<file path="config.mk">
export PLATFORM = ihp-sg13g2
export DESIGN_NAME = demux_stream_1xn_flat
export DESIGN_NICKNAME = d
export VERILOG_FILES = /design/src/rtl/demux_stream_1xn_if.sv /design/src/rtl/demux_stream_1xn.sv /design/src/flat_wrapper.sv
export SDC_FILE = /design/constraint.sdc
export NUM_CORES = 1
export LEC_CHECK = 0
export BUFFER_PORTS_ARGS = -buffer_cell sg13g2_buf_4
export CAP_MARGIN = 40
export CELL_PAD_IN_SITES_DETAIL_PLACEMENT = 2
export CELL_PAD_IN_SITES_GLOBAL_PLACEMENT = 2
export CORE_ASPECT_RATIO = 0.5
export CORE_MARGIN = 24
export CORE_UTILIZATION = 38
export CTS_CLUSTER_SIZE = 7
export DETAILED_ROUTE_END_ITERATION = 8
export PLACE_DENSITY_LB_ADDON = 0.1
export SYNTH_ARGS = -nofsm -noshare
export SYNTH_HDL_FRONTEND = slang
export SYNTH_SLANG_ARGS = --single-unit
</file>
<file path="constraint.sdc">
create_clock -name clk -period 3.1 [get_ports clk]
set_clock_uncertainty 0.2 [all_clocks]
set_input_delay 0.62 -clock clk [delete_from_list [all_inputs] [get_ports clk]]
set_output_delay 0.62 -clock clk [all_outputs]
set_load 0.02 [all_outputs]
</file>
<file path="src/rtl/demux_stream_1xn_if.sv">
// Stream bundle between one producer and N per-channel consumers of the
// demultiplexer; the DUT takes the slave view, the producer/consumer side the master view.
interface demux_stream_1xn_if #(
  parameter int DATA_W = 8,
  parameter int N_OUT  = 8,
  parameter int SEL_W  = $clog2(N_OUT)
) ();
  logic                    in_valid;
  logic                    in_ready;
  logic [DATA_W-1:0]       in_data;
  logic [SEL_W-1:0]        in_sel;
  logic                    in_last;
  logic [N_OUT-1:0]        out_valid;
  logic [N_OUT-1:0]        out_ready;
  logic [N_OUT*DATA_W-1:0] out_data;
  logic [N_OUT-1:0]        out_last;

  modport master (
    output in_valid, in_data, in_sel, in_last, out_ready,
    input  in_ready, out_valid, out_data, out_last
  );

  modport slave (
    input  in_valid, in_data, in_sel, in_last, out_ready,
    output in_ready, out_valid, out_data, out_last
  );
endinterface

</file>
<file path="src/rtl/demux_stream_1xn.sv">
// Registered 1-to-N packet demultiplexer: the first beat's select locks the
// route until last; packets with an out-of-range select are swallowed and counted.
module demux_stream_1xn #(
  parameter int DATA_W = 8,
  parameter int N_OUT  = 8,
  parameter int SEL_W  = $clog2(N_OUT),
  parameter int CNT_W  = 16
) (
  input  logic              clk,
  input  logic              rst_n,
  demux_stream_1xn_if.slave bus,
  output logic [CNT_W-1:0]  drop_cnt,
  output logic              busy
);
  typedef enum logic [1:0] {IDLE, PKT, DROP} state_t;

  state_t                  state_q;
  logic [SEL_W-1:0]        chan_q;
  logic [CNT_W-1:0]        drop_q;
  logic                    busy_q;
  logic [N_OUT-1:0]        valid_q;
  logic [N_OUT-1:0]        last_q;
  logic [N_OUT*DATA_W-1:0] data_q;

  logic [SEL_W-1:0] tgt;
  logic [N_OUT-1:0] hit;
  logic [N_OUT-1:0] canAccept;
  logic [N_OUT-1:0] load;
  logic             selLegal;
  logic             tgtReady;
  logic             inReady;
  logic             toBuffer;
  logic             accept;

  assign selLegal  = 32'(bus.in_sel) < N_OUT;
  assign canAccept = ~valid_q | bus.out_ready;

  // In IDLE the live select picks the channel; inside a packet the latched one does.
  always_comb begin
    tgt = (state_q == IDLE) ? bus.in_sel : chan_q;
    hit = '0;
    for (int k = 0; k < N_OUT; k++) begin
      if (tgt == SEL_W'(k)) hit[k] = 1'b1;
    end
  end

  assign tgtReady = |(hit & canAccept);

  always_comb begin
    inReady  = 1'b1;
    toBuffer = 1'b0;
    case (state_q)
      IDLE: begin
        if (selLegal) begin
          inReady  = tgtReady;
          toBuffer = 1'b1;
        end
      end
      PKT: begin
        inReady  = tgtReady;
        toBuffer = 1'b1;
      end
      default: ;
    endcase
  end

  assign accept = bus.in_valid & inReady;
  assign load   = hit & {N_OUT{accept & toBuffer}};

  always_ff @(posedge clk or negedge rst_n) begin
    if (!rst_n) begin
      valid_q <= '0;
      last_q  <= '0;
      data_q  <= '0;
    end else begin
      for (int k = 0; k < N_OUT; k++) begin
        if (load[k]) begin
          valid_q[k]                  <= 1'b1;
          last_q[k]                   <= bus.in_last;
          data_q[k*DATA_W +: DATA_W]  <= bus.in_data;
        end else if (bus.out_ready[k]) begin
          valid_q[k] <= 1'b0;
        end
      end
    end
  end

  // A dropped packet bumps the counter once, on its first beat only.
  always_ff @(posedge clk or negedge rst_n) begin
    if (!rst_n) begin
      state_q <= IDLE;
      chan_q  <= '0;
      drop_q  <= '0;
      busy_q  <= 1'b0;
    end else if (accept) begin
      case (state_q)
        IDLE: begin
          if (selLegal) begin
            chan_q <= bus.in_sel;
            if (!bus.in_last) begin
              state_q <= PKT;
              busy_q  <= 1'b1;
            end
          end else begin
            if (drop_q != '1) drop_q <= drop_q + CNT_W'(1);
            if (!bus.in_last) begin
              state_q <= DROP;
              busy_q  <= 1'b1;
            end
          end
        end
        PKT, DROP: begin
          if (bus.in_last) begin
            state_q <= IDLE;
            busy_q  <= 1'b0;
          end
        end
        default: begin
          state_q <= IDLE;
          busy_q  <= 1'b0;
        end
      endcase
    end
  end

  assign bus.in_ready  = inReady;
  assign bus.out_valid = valid_q;
  assign bus.out_last  = last_q;
  assign bus.out_data  = data_q;
  assign drop_cnt      = drop_q;
  assign busy          = busy_q;
endmodule

</file>
<file path="src/flat_wrapper.sv">
// flat-port wrapper written by rule: the top's interface ports become plain ports
module demux_stream_1xn_flat 
#(
  parameter int DATA_W = 8,
  parameter int N_OUT  = 8,
  parameter int SEL_W  = $clog2(N_OUT),
  parameter int CNT_W  = 16
)
  (clk, rst_n, drop_cnt, busy, bus_in_valid, bus_in_data, bus_in_sel, bus_in_last, bus_out_ready, bus_in_ready, bus_out_valid, bus_out_data, bus_out_last);
  demux_stream_1xn_if #(.DATA_W(DATA_W), .N_OUT(N_OUT), .SEL_W(SEL_W)) bus_i ();
  input  logic clk;
  input  logic rst_n;
  output logic [CNT_W-1:0] drop_cnt;
  output logic busy;
  input wire logic [$bits(bus_i.in_valid)-1:0] bus_in_valid;
  input wire logic [$bits(bus_i.in_data)-1:0] bus_in_data;
  input wire logic [$bits(bus_i.in_sel)-1:0] bus_in_sel;
  input wire logic [$bits(bus_i.in_last)-1:0] bus_in_last;
  input wire logic [$bits(bus_i.out_ready)-1:0] bus_out_ready;
  output wire logic [$bits(bus_i.in_ready)-1:0] bus_in_ready;
  output wire logic [$bits(bus_i.out_valid)-1:0] bus_out_valid;
  output wire logic [$bits(bus_i.out_data)-1:0] bus_out_data;
  output wire logic [$bits(bus_i.out_last)-1:0] bus_out_last;
  assign bus_i.in_valid = bus_in_valid;
  assign bus_i.in_data = bus_in_data;
  assign bus_i.in_sel = bus_in_sel;
  assign bus_i.in_last = bus_in_last;
  assign bus_i.out_ready = bus_out_ready;
  assign bus_in_ready = bus_i.in_ready;
  assign bus_out_valid = bus_i.out_valid;
  assign bus_out_data = bus_i.out_data;
  assign bus_out_last = bus_i.out_last;
  demux_stream_1xn #(.DATA_W(DATA_W), .N_OUT(N_OUT), .SEL_W(SEL_W), .CNT_W(CNT_W)) u_core (.clk(clk), .rst_n(rst_n), .bus(bus_i), .drop_cnt(drop_cnt), .busy(busy));
endmodule
</file>
<file path="ihp-sg13g2_excerpts/config.mk">
# Excerpt of ihp-sg13g2/config.mk
# The design's config.mk overrides what is set with ?=.
export DONT_USE_CELLS += \
sg13g2_lgcp_1 \
sg13g2_sighold \
sg13g2_slgcp_1 \
sg13g2_dfrbp_2
export MIN_ROUTING_LAYER    ?= Metal2
export MAX_ROUTING_LAYER    ?= Metal5
</file>
<file path="ihp-sg13g2_excerpts/tech.lef">
# Excerpt of ihp-sg13g2/lef/sg13g2_tech.lef
LAYER Metal1
  TYPE ROUTING ;
  DIRECTION HORIZONTAL ;
  PITCH 0.42 ;
  WIDTH 0.16 ;
END Metal1
LAYER Metal2
  TYPE ROUTING ;
  DIRECTION VERTICAL ;
  PITCH 0.48 ;
  WIDTH 0.20 ;
END Metal2
LAYER Metal3
  TYPE ROUTING ;
  DIRECTION HORIZONTAL ;
  PITCH 0.42 ;
  WIDTH 0.20 ;
END Metal3
LAYER Metal4
  TYPE ROUTING ;
  DIRECTION VERTICAL ;
  PITCH 0.48 ;
  WIDTH 0.20 ;
END Metal4
LAYER Metal5
  TYPE ROUTING ;
  DIRECTION HORIZONTAL ;
  PITCH 0.42 ;
  WIDTH 0.20 ;
END Metal5
# Excerpt of ihp-sg13g2/lef/sg13g2_stdcell.lef
SITE CoreSite
  CLASS CORE ;
  SIZE 0.48 BY 3.78 ;
END CoreSite
</file>
<file path="ihp-sg13g2_excerpts/setRC.tcl">
# Excerpt of ihp-sg13g2/setRC.tcl
# Resistance in kohm and capacitance in pF, per um of wire. Final timing uses extracted values instead.
set_layer_rc -layer Metal2 -resistance 2.53519E-03 -capacitance 1.69121E-04
set_layer_rc -layer Metal3 -resistance 1.54329E-03 -capacitance 1.82832E-04
set_layer_rc -layer Metal4 -resistance 6.31424E-04 -capacitance 1.66454E-04
set_layer_rc -layer Metal5 -resistance 6.84051E-04 -capacitance 8.57431E-05
set_wire_rc -signal -resistance 2.07259E-03 -capacitance 1.73072E-04
set_wire_rc -clock -resistance 2.48603E-03 -capacitance 1.44812E-04
</file>
<file path="ihp-sg13g2_excerpts/cells.lib">
/* Excerpt of the cell library that the flow read, with its values unchanged. Cells: for some kinds
   of gate, the type with the most total area after synthesis of run 1. Some cells of the worst
   setup path after layout of run 1 are included. Some of that path's arcs have their delay table,
   with only the index points near the path's slews and loads. Of an arc's conditions, only those
   that set its delay on the path are kept. The other tables are samples, cut to their first index
   points. Everything else is left out. */
/* ihp-sg13g2/lib/sg13g2_stdcell_typ_1p20V_25C.lib */
library (sg13g2_stdcell_typ_1p20V_25C) {
  delay_model : table_lookup;
  capacitive_load_unit (1,pf);
  leakage_power_unit : "1pW";
  time_unit : "1ns";
  voltage_unit : "1V";
  nom_temperature : 25;
  nom_voltage : 1.2;
  operating_conditions (sg13g2_stdcell_typ_1p20V_25C) {
    process : 1;
    temperature : 25;
    voltage : 1.2;
  }
  power_lut_template (POWER_7x7ds1) {
    variable_1 : input_transition_time;
    variable_2 : total_output_net_capacitance;
  }
  lu_table_template (TIMING_DELAY_7x7ds1) {
    variable_1 : input_net_transition;
    variable_2 : total_output_net_capacitance;
  }
  power_lut_template (passive_POWER_7x1ds1) {
    variable_1 : input_transition_time;
  }
  cell (sg13g2_a22oi_1) {
    area : 10.8486;
    pin (Y) {
      direction : "output";
      function : "!((A1*A2)+(B1*B2))";
      timing () {
        related_pin : "B2";
        timing_sense : negative_unate;
        timing_type : combinational;
        when : "(A1 * !A2)";
        cell_fall (TIMING_DELAY_7x7ds1) {
          index_1 ("0.174, 0.3294, 0.6408");
          index_2 ("0.001, 0.0234, 0.039");
          values ( \
            "0.0741788, 0.206527, 0.275347", \
            "0.0935818, 0.263053, 0.343488", \
            "0.1207, 0.346919, 0.449692" \
          );
        }
      }
    }
    pin (A1) {
      direction : "input";
      capacitance : 0.00310361;
    }
    pin (A2) {
      direction : "input";
      capacitance : 0.00309569;
    }
    pin (B1) {
      direction : "input";
      capacitance : 0.00303787;
    }
    pin (B2) {
      direction : "input";
      capacitance : 0.00301539;
    }
  }
  cell (sg13g2_and2_1) {
    area : 9.072;
    pin (X) {
      direction : "output";
      function : "(A*B)";
      timing () {
        related_pin : "B";
        timing_sense : positive_unate;
        timing_type : combinational;
        cell_rise (TIMING_DELAY_7x7ds1) {
          index_1 ("0.0186, 0.0966");
          index_2 ("0.001, 0.0234, 0.039");
          values ( \
            "0.0708644, 0.139707, 0.183297", \
            "0.101782, 0.171414, 0.21506" \
          );
        }
      }
    }
    pin (A) {
      direction : "input";
      capacitance : 0.00254256;
    }
    pin (B) {
      direction : "input";
      capacitance : 0.00253612;
    }
  }
  cell (sg13g2_buf_1) {
    area : 7.2576;
    cell_leakage_power : 110.317;
    pin (X) {
      direction : "output";
      function : "A";
      timing () {
        related_pin : "A";
        timing_sense : positive_unate;
        timing_type : combinational;
        cell_fall (TIMING_DELAY_7x7ds1) {
          index_1 ("0.0186, 0.0966, 0.174");
          index_2 ("0.001, 0.0234, 0.039");
          values ( \
            "0.0526983, 0.107891, 0.142774", \
            "0.0854813, 0.142136, 0.177085", \
            "0.105421, 0.163464, 0.198522" \
          );
        }
      }
    }
    pin (A) {
      direction : "input";
      capacitance : 0.00226339;
    }
  }
  cell (sg13g2_dfrbpq_1) {
    area : 48.9888;
    cell_leakage_power : 510.516;
    pin (Q) {
      direction : "output";
      function : "IQ";
      timing () {
        related_pin : "CLK";
        timing_sense : non_unate;
        timing_type : rising_edge;
        cell_fall (TIMING_DELAY_7x7ds1) {
          index_1 ("0.0186, 0.0966");
          index_2 ("0.001, 0.0234");
          values ( \
            "0.154285, 0.209118", \
            "0.191894, 0.246853" \
          );
        }
      }
    }
    pin (CLK) {
      direction : "input";
      capacitance : 0.00276968;
      internal_power () {
        rise_power (passive_POWER_7x1ds1) {
          index_1 ("0.0186, 0.0966, 0.174");
          values ( \
            "0.0110468, 0.0106605, 0.0106869" \
          );
        }
      }
    }
    pin (D) {
      direction : "input";
      capacitance : 0.00141962;
    }
    pin (RESET_B) {
      direction : "input";
      capacitance : 0.00508666;
    }
    ff (IQ,IQN) {
      clear : "RESET_B'";
      clocked_on : "CLK";
      next_state : "D";
    }
  }
  cell (sg13g2_mux2_1) {
    area : 18.144;
    cell_leakage_power : 246.339;
    pin (X) {
      direction : "output";
      function : "(!S*A0)+(S*A1)";
      internal_power () {
        related_pin : "S";
        rise_power (POWER_7x7ds1) {
          index_1 ("0.0186, 0.0966, 0.174");
          index_2 ("0.001, 0.0234");
          values ( \
            "0.00907677, 0.00945737", \
            "0.00898543, 0.00934673", \
            "0.00895423, 0.00924473" \
          );
        }
      }
    }
    pin (A0) {
      direction : "input";
      capacitance : 0.00278055;
    }
    pin (A1) {
      direction : "input";
      capacitance : 0.00288461;
    }
    pin (S) {
      direction : "input";
      capacitance : 0.00505031;
    }
  }
  cell (sg13g2_nand2_1) {
    area : 7.2576;
    cell_leakage_power : 81.2456;
    pin (Y) {
      direction : "output";
      function : "!(A*B)";
    }
    pin (A) {
      direction : "input";
      capacitance : 0.00288593;
    }
    pin (B) {
      direction : "input";
      capacitance : 0.00297812;
    }
  }
  cell (sg13g2_nand2b_1) {
    area : 9.072;
    pin (Y) {
      direction : "output";
      function : "!(!A_N*B)";
      timing () {
        related_pin : "A_N";
        timing_sense : positive_unate;
        timing_type : combinational;
        cell_fall (TIMING_DELAY_7x7ds1) {
          index_1 ("0.0966, 0.174");
          index_2 ("0.001, 0.0234");
          values ( \
            "0.0948581, 0.191487", \
            "0.11484, 0.211766" \
          );
        }
      }
    }
    pin (A_N) {
      direction : "input";
      capacitance : 0.00224218;
    }
    pin (B) {
      direction : "input";
      capacitance : 0.00302537;
    }
  }
  cell (sg13g2_o21ai_1) {
    area : 9.072;
    pin (Y) {
      direction : "output";
      function : "!((A1+A2)*B1)";
      timing () {
        related_pin : "A2";
        timing_sense : negative_unate;
        timing_type : combinational;
        cell_rise (TIMING_DELAY_7x7ds1) {
          index_1 ("0.0186, 0.0966");
          index_2 ("0.001, 0.0234");
          values ( \
            "0.0584838, 0.216364", \
            "0.0878974, 0.251992" \
          );
        }
      }
    }
    pin (A1) {
      direction : "input";
      capacitance : 0.00337155;
    }
    pin (A2) {
      direction : "input";
      capacitance : 0.0033406;
    }
    pin (B1) {
      direction : "input";
      capacitance : 0.00320963;
    }
  }
}
</file>
=== The excerpt's cells in the synthesized netlist of run 1 ===
{| class="wikitable"
|+ Cells by type
! library cell !! count !! area (um^2)
|-
| dfrbpq_1 || 84 || 4115.1
|-
| mux2_1 || 75 || 1360.8
|-
| nand2_1 || 18 || 130.6
|-
| buf_1 || 17 || 123.4
|-
| nand2b_1 || 9 || 81.6
|-
| a22oi_1 || 4 || 43.4
|-
| o21ai_1 || 4 || 36.3
|-
| and2_1 || 1 || 9.1
|-
| other types (13) || 29 || 326.6
|-
| all cells || 241 || 6226.9
|}

=== Cell delays on the worst setup path of the routed design of run 1 ===
Extracted parasitics: loads include the wires, and delays are computed at the effective capacitance, not at the whole load.

* Kind: register to output
* Clock arrival at the launching flip-flop: 0.2925 ns

{| class="wikitable"
|+ Arc by arc
! library cell !! pins !! edges !! input wire delay (ns) !! slew at the input (ns) !! load capacitance (pF) !! cell delay (ns) !! output arrival (ns)
|-
| dfrbpq_1 || CLK to Q || rise to fall || 0.0000 || 0.0280 || 0.0185 || 0.2016 || 0.4942
|-
| buf_1 || A to X || fall to fall || 0.0001 || 0.0645 || 0.0336 || 0.1507 || 0.6450
|-
| nand2b_1 || A_N to Y || fall to fall || 0.0003 || 0.1097 || 0.0080 || 0.1284 || 0.7737
|-
| o21ai_1 || A2 to Y || fall to rise || 0.0000 || 0.0602 || 0.0221 || 0.2260 || 0.9998
|-
| a22oi_1 || B2 to Y || rise to fall || 0.0005 || 0.2454 || 0.0155 || 0.1794 || 1.1797
|-
| nand3_1 || C to Y || fall to rise || 0.0002 || 0.1501 || 0.0108 || 0.1134 || 1.2933
|-
| and2_1 || B to X || rise to rise || 0.0001 || 0.0835 || 0.0063 || 0.1131 || 1.4066
|-
| buf_4 || A to X || rise to rise || 0.0001 || 0.0394 || 0.0252 || 0.1016 || 1.5082
|}

* Arrival: 1.5087 ns
* Data required time: 2.2800 ns
* Setup slack: 0.7713 ns

==> run_results.csv, run 1 <==
group,metric,value,unit
status,status,"complete, but fails checks",
status,violations,"max-fanout violations",
sta,relSlewSlack,84.4,%
power_and_ir_drop,powerDensity,592,nW/um^2
worst_setup_path,r2r_cells,8,
yosys,avgSynthCellArea,25.8,sq um
place,dp_slack,0.664,ns
floorplanning,start_util,39.6,%
floorplanning,dieHeight,139,um
yosys,ys_top_cells_by_area,"dfrbpq_1 66%, mux2_1 22%, nand2_1 2.1%",
yosys,ys_top_cells_by_count,"84 x dfrbpq_1, 75 x mux2_1, 18 x nand2_1",
layout,drive_gt1_share,32.0,%
place,place.gp.congestion,0.525,
yosys,synth_compound_area_share,1.95,%
routing,drcViolationCount,0,
worst_setup_path,crit_type,"flip-flop to output port",
clock_tree,clk_latency,0.29,ns
clock_tree,numCtsBuffers,17,
power_and_ir_drop,seqPwrFrac,47.2,%
global_routing,use_metal3,11.6,%
sta,finalSetupViolations,0,
sta,finalWorstSetupSlack,0.771,ns
yosys,synth.most_common_cell,"dfrbpq_1",
yosys,synth_mux_area_share,21.9,%
global_routing,metal4_usage,0,%
place,numPortBuffers,104,
clock_tree,clockBufferDepth,2,
power_and_ir_drop,power_frac_comb,30.4,%
yosys,yosys.area.top_type,"dfrbpq_1",
place,dp_hpwl,12.9,mm
sta,finalSetupTns,0,ns
global_routing,grt_max_degree,17,
worst_setup_path,crit_cells,7,
clock_tree,cts_setup_buffers,0,
yosys,ys.flop_type,"dfrbpq_1",
worst_setup_path,worstPathRequired,2.28,ns
yosys,ys_ff_latch,84,
worst_setup_path,arrival,1.51,ns
yosys,ys_seq_area_share,66.1,%
routing,drt_first_pass_iters,4,
floorplanning,tap_cells,0,
clock_tree,cts_tree,"done",
routing,postRouteAntennaNets,0,
clock_tree,cts.clk_slew.worst_paths,0.03,ns
worst_setup_path,startpoint,"u_core.state_q[0]",
sta,fmax,0.429,GHz
worst_setup_path,reg2reg_to,"u_core.bus.out_data[47]",
worst_setup_path,r2r_setup_slack,0.95,ns
worst_setup_path,critPathLaunchType,"flip-flop",
routing,drt-total-wl,16.1,mm
worst_setup_path,cp_num_buf_inv,2,
clock_tree,cts.htree.levels,4,
power_and_ir_drop,power_switching,1.29,mW
worst_hold_path,hold_start,"u_core.chan_q[0]",
worst_setup_path,cp-end-kind,"output port",
sta,final-hold-violation-count,0,
worst_setup_path,crit_chain,"buf_1 > nand2b_1 > o21ai_1 > a22oi_1 > nand3_1 > and2_1 > buf_4",
floorplanning,rows,23,
floorplanning,die_area,31700,sq um
layout,syn_to_final_growth,37.7,%
routing,vias,2329,
yosys,synthSimpleGateAreaFrac,5.51,%
sta,rsz0062_at_grt,"no",
global_routing,use_metal2,16.6,%
global_routing,grt-ovfl-total,0,
yosys,netlist-cell-type-count,21,
worst_setup_path,r2r-start,"u_core.state_q[0]",
global_routing,first_global_vias,2726,
clock_tree,hold_buffers,0,
clock_tree,cts_resized,0,
layout,fin_cells,387,
worst_setup_path,crit_path_max_fanout,7,
worst_hold_path,min-delay-path-class,"flip-flop to flip-flop",
clock_tree,cts_root_buf,"buf_8",
power_and_ir_drop,clock_power_share,22.4,%
routing,initialDrtViolationCount,85,
global_routing,grt_pass1_wl,23.7,mm
worst_setup_path,critPathTopFamily,"compound AO/OA/AOI/OAI gates",
routing,routed-wl-metal3,7.30,mm
yosys,synthCells,241,
worst_hold_path,min_path_cells,2,
place,dp_cells,358,
power_and_ir_drop,irDropWorstVdd,3.66,mV
yosys,synthXorXnorAreaFrac,0,%
sta,fin_crit,2.33,ns
routing,metal2Wirelength,8.79,mm
clock_tree,clock_sinks,84,
global_routing,grt-busiest-layer,"Metal2",
global_routing,grt.total_usage,6.93,%
layout,antenna_cells,0,
yosys,syn_area,6230,sq um
yosys,yosysTopAreaCellShare,66.1,%
worst_hold_path,holdPathEnd,"u_core.chan_q[0]",
job,maxCapViolations,0,
routing,avgRoutedWirePerCell,41.7,um
place,dpl_cell_area,7760,sq um
yosys,yosysWarnings,1,
power_and_ir_drop,power_leakage,518,nW
sta,drv_fanout,1,
routing,wl_metal4,32,um
sta,fin_crit_sh,75.1,%
power_and_ir_drop,netSwitchingFraction,25.4,%
worst_setup_path,slowest_stage,"o21ai_1",
worst_setup_path,crit_path_max_incr_delay,0.23,ns
global_routing,antenna_found_initial,0,
layout,fin_area,8570,sq um
routing,avgViaCountPerCell,6.02,
layout,nets,400,
floorplanning,coreArea,15700,sq um
power_and_ir_drop,intPower,3.78,mW
floorplanning,dieWidth,229,um
floorplanning,ios,121,
sta,worstMarginPinSlew,0.391,ns
sta,drv_slew,0,
yosys,synth_comb_area_leader,"multiplexers",
[cell type report]
cell class | count | area (sq um)
flip-flops and latches | 84 | 4120
fillers | 873 | 7160
clock inverters | 12 | 65.3
clock buffers | 17 | 749
inverters | 3 | 16.3
repair buffers | 128 | 1690
tie cells | 16 | 116
multi-input cells | 127 | 1830
[cells by family (layout without fill, tap and decap cells)]
logic type	after synthesis	in the layout
AOI/OAI and AO/OA	11	11
buffers and inverters	29	160
DFF	84	84
muxes	75	75
other	1	16
and+or+nand+nor	41	41
[routing by layer]
| layer | share of wire, % | vias up |
|---|---|---|
| Metal4 | 0.20 | 0 |
| Metal2 | 55 | 1166 |
| Metal3 | 45 | 8 |
| Metal1 | - | 1155 |
| Metal5 | 0 | - |
[worst register-to-register path: stages (launching register included)]
cell and delay (ns):
dfrbpq_1 0.20, buf_1 0.15, nand2b_1 0.13, o21ai_1 0.23
a22oi_1 0.18, a21oi_2 0.19, nand2_1 0.33, buf_1 0.25
mux2_1 0.18
[cell usage in the layout (no fill, tap or decap)]
master and instances:
buf_4 104, dfrbpq_1 84, mux2_1 75, buf_1 23, nand2_1 18, tielo 16
buf_16 16, inv_1 15, nand2b_1 9, o21ai_1 4, a22oi_1 4, nor2_1 3
nand3_1 3, nor3_1 2, nand3b_1 2, a21oi_2 2, a21o_1 1, or2_1 1
and2_1 1, nand4_1 1, nor2b_1 1, buf_8 1, buf_2 1
[worst max path at each step]
stage / end / slack [ns]
6_report: bus_in_ready / 0.77
5_1_grt: bus_in_ready / 0.65
4_1_cts: bus_in_ready / 0.78
3_5_place_dp: u_core.bus.out_data[45] / 0.66
3_3_place_gp: u_core.bus.out_data[47] / 0.78
2_1_floorplan: bus_in_ready / 1.09
[registers in the layout (all words and copies together), names as in the netlist]
signal / cells
u_core.bus.out_data: 64
u_core.bus.out_last: 8
u_core.bus.out_valid: 8
u_core.chan_q: 3
u_core.state_q: 1
[power by group through the flow]
stage	clock network, mW	registers [mW]	logic (mW)
final	1.14	2.39	1.54
after CTS	1.16	2.40	1.58
after global routing	1.20	2.44	1.66
after floorplan	0	2.60	0.516
after global placement	0	2.40	1.54
after detailed placement	0	2.40	1.57
[metrics by stage]
stage	hold WS [ns]	total power [mW]	utilization [%]
CTS	0.106	5.14	54.5
finish	0.107	5.07	54.5
detailed placement	0.0976	3.98	49.3
floorplan	0.0819	3.12	-
global route	0.126	5.30	54.5
global placement	0.100	3.94	49.3
No activity file was read; power rests on OpenSTA's default activity.
==> run 2, diff against run 1 <==
- ABC_AREA: unset -> 1
- CORE_UTILIZATION: 38 -> 34
- clock period: 3.1 -> 2.25 ns (I/O delays scaled with it)
==> run 2 against run 1 <==
Compared with the run above:
- the run still ends with max-fanout violations unresolved
- utilization shrank 7.2 points
- first-iteration DRC count grew 78%
- setup slack lost 0.62 ns
- flip-flop and latch count is the same
==> run_results.csv, run 2 <==
group,metric,value,unit
layout,antenna_cells,0,
routing,initialDrtViolationCount,151,
worst_setup_path,r2r_setup_slack,0.32,ns
sta,finalSetupViolations,0,
yosys,synth.most_common_cell,"nand2_1",
floorplanning,dieWidth,256,um
yosys,synthSimpleGateAreaFrac,33.3,%
place,numPortBuffers,104,
routing,drt-total-wl,20.1,mm
power_and_ir_drop,power_switching,2.20,mW
clock_tree,clock_sinks,84,
yosys,synth_mux_area_share,0,%
routing,wl_metal4,94,um
sta,relSlewSlack,90.1,%
layout,nets,619,
worst_setup_path,crit_path_max_fanout,7,
global_routing,grt.total_usage,6.98,%
yosys,avgSynthCellArea,17.0,sq um
sta,drv_slew,0,
floorplanning,tap_cells,0,
yosys,synth_comb_area_leader,"simple AND/OR/NAND/NOR gates",
routing,avgRoutedWirePerCell,33.1,um
yosys,ys.flop_type,"dfrbpq_1",
worst_setup_path,cp-end-kind,"output port",
yosys,yosysWarnings,1,
sta,finalWorstSetupSlack,0.148,ns
layout,final_util,47.3,%
power_and_ir_drop,clock_power_share,22.1,%
layout,syn_to_final_growth,31.2,%
place,place.gp.congestion,0.524,
layout,fin_cells,606,
place,dp_hpwl,15.8,mm
job,maxCapViolations,0,
power_and_ir_drop,power_leakage,725,nW
yosys,ys_top_cells_by_count,"174 x nand2_1, 84 x dfrbpq_1, 72 x nand4_1",
yosys,netlist-cell-type-count,17,
floorplanning,start_util,36.0,%
layout,fin_area,9660,sq um
status,violations,"max-fanout violations",
routing,metal2Wirelength,11.2,mm
yosys,yosys.area.top_type,"dfrbpq_1",
clock_tree,cts.htree.levels,4,
clock_tree,clockBufferDepth,2,
power_and_ir_drop,irDropWorstVdd,19.1,mV
sta,fin_crit_sh,93.4,%
clock_tree,numCtsBuffers,17,
floorplanning,ios,121,
routing,vias,3457,
power_and_ir_drop,power_frac_comb,34.1,%
global_routing,first_global_vias,3896,
floorplanning,dieHeight,152,um
yosys,synthCells,433,
yosys,synthXorXnorAreaFrac,0,%
worst_hold_path,min-delay-path-class,"flip-flop to flip-flop",
layout,final_common_cell,"nand2_1",
sta,rsz0062_at_grt,"no",
floorplanning,rows,26,
global_routing,grt-ovfl-total,0,
floorplanning,die_area,38900,sq um
yosys,synth_compound_area_share,0.617,%
global_routing,grt_pass1_wl,30.1,mm
status,status,"complete, but fails checks",
worst_setup_path,arrival,1.45,ns
global_routing,antenna_found_initial,0,
power_and_ir_drop,intPower,5.01,mW
layout,drive_gt1_share,24.8,%
worst_setup_path,worstPathRequired,1.60,ns
clock_tree,hold_buffers,0,
worst_setup_path,critPathLaunchType,"primary input",
sta,worstMarginPinSlew,0.249,ns
clock_tree,clk_latency,0.30,ns
place,dpl_cell_area,8830,sq um
routing,avgViaCountPerCell,5.70,
routing,postRouteAntennaNets,0,
yosys,syn_area,7360,sq um
power_and_ir_drop,netSwitchingFraction,30.5,%
sta,fmax,0.476,GHz
sta,drv_fanout,1,
floorplanning,coreArea,20400,sq um
power_and_ir_drop,seqPwrFrac,43.8,%
power_and_ir_drop,powerDensity,746,nW/um^2
sta,final-hold-violation-count,0,
layout,largest_register_ffs,64,
layout,mostFrequentLayoutCells,"171 x nand2_1, 105 x buf_4, 84 x dfrbpq_1",
clock_tree,cts.clk_slew.worst_paths,0.03,ns
yosys,yosysTopAreaCellShare,55.9,%
routing,drcViolationCount,0,
routing,routed-wl-metal3,8.79,mm
worst_setup_path,crit_type,"primary input to output port",
sta,finalSetupTns,0,ns
clock_tree,cts_root_buf,"buf_8",
yosys,ys_top_cells_by_area,"dfrbpq_1 56%, nand2_1 17%, nand4_1 11%",
global_routing,grt_max_degree,17,
routing,drt_first_pass_iters,4,
yosys,ys_ff_latch,84,
sta,fin_crit,2.10,ns
clock_tree,cts_tree,"done",
place,dp_slack,0.0466,ns
place,dp_cells,577,
yosys,ys_seq_area_share,55.9,%
run 2: routing by layer:
layer / part of all wire, % / GRT usage (%)
Metal5: 0 / 0
Metal3: 44 / 11.1
Metal4: 0.47 / 0
Metal2: 56 / 17.5
run 2: cell type report:
class | count | area, sq um
Tie cell | 16 | 116
Multi-Input combinational cell | 294 | 2510
Clock buffer | 17 | 749
Inverter | 7 | 49.0
Timing Repair Buffer | 176 | 2050
Sequential cell | 84 | 4120
Clock inverter | 12 | 65.3
Fill cell | 1322 | 10800
run 2: metrics by stage:
step | power (mW) | hold WS [ns]
after global routing | 7.61 | 0.106
after floorplan | 4.86 | 0.0680
after CTS | 7.29 | 0.0908
after detailed placement | 5.67 | 0.0820
final | 7.21 | 0.0881
after global placement | 5.60 | 0.0799
run 2: power by group through the flow:
stage          clock, mW  combinational (mW)  sequential [mW]
2_1_floorplan          0                1.40             3.46
3_3_place_gp           0                2.42             3.18
3_5_place_dp           0                2.49             3.18
4_1_cts             1.62                2.51             3.17
5_1_grt             1.67                2.72             3.21
6_report            1.59                2.46             3.16
run 2: worst max-delay path, cell delays in order:
cell,delay [ns]
buf_4,0.06
inv_1,0.03
o21ai_1,0.08
buf_1,0.21
nor2_2,0.12
nand2_1,0.06
nand2_2,0.05
nor2_1,0.08
nand2_2,0.07
buf_2,0.13
buf_4,0.11
run 2: kinds of logic (layout without fill, tap and decap cells):
logic type | after synthesis | after routing
other cells | 1 | 16
simple gates | 289 | 289
buf+inv | 54 | 212
compound gates | 5 | 5
flops | 84 | 84
run 2: repair_timing:
| action | CTS | global route |
|---|---|---|
| resized for setup | 0 | 4 |
| setup buffers | 0 | 0 |
| hold endpoints to repair | 0 | 0 |
| endpoints found under the setup margin | 0 | 1 |
run 2: final timing paths:
check,start,end,depth (start not counted)
setup / recovery,bus_in_sel[2],bus_in_ready,11
hold / removal,u_core.bus.out_last[0],u_core.bus.out_last[0],2
setup reg to reg,u_core.state_q[0],u_core.bus.out_data[58],14
hold reg to reg,u_core.bus.out_last[0],u_core.bus.out_last[0],2
max in group asynchronous,rst_n,u_core.bus.out_data[22],3
min in group asynchronous,rst_n,u_core.bus.out_data[4],2
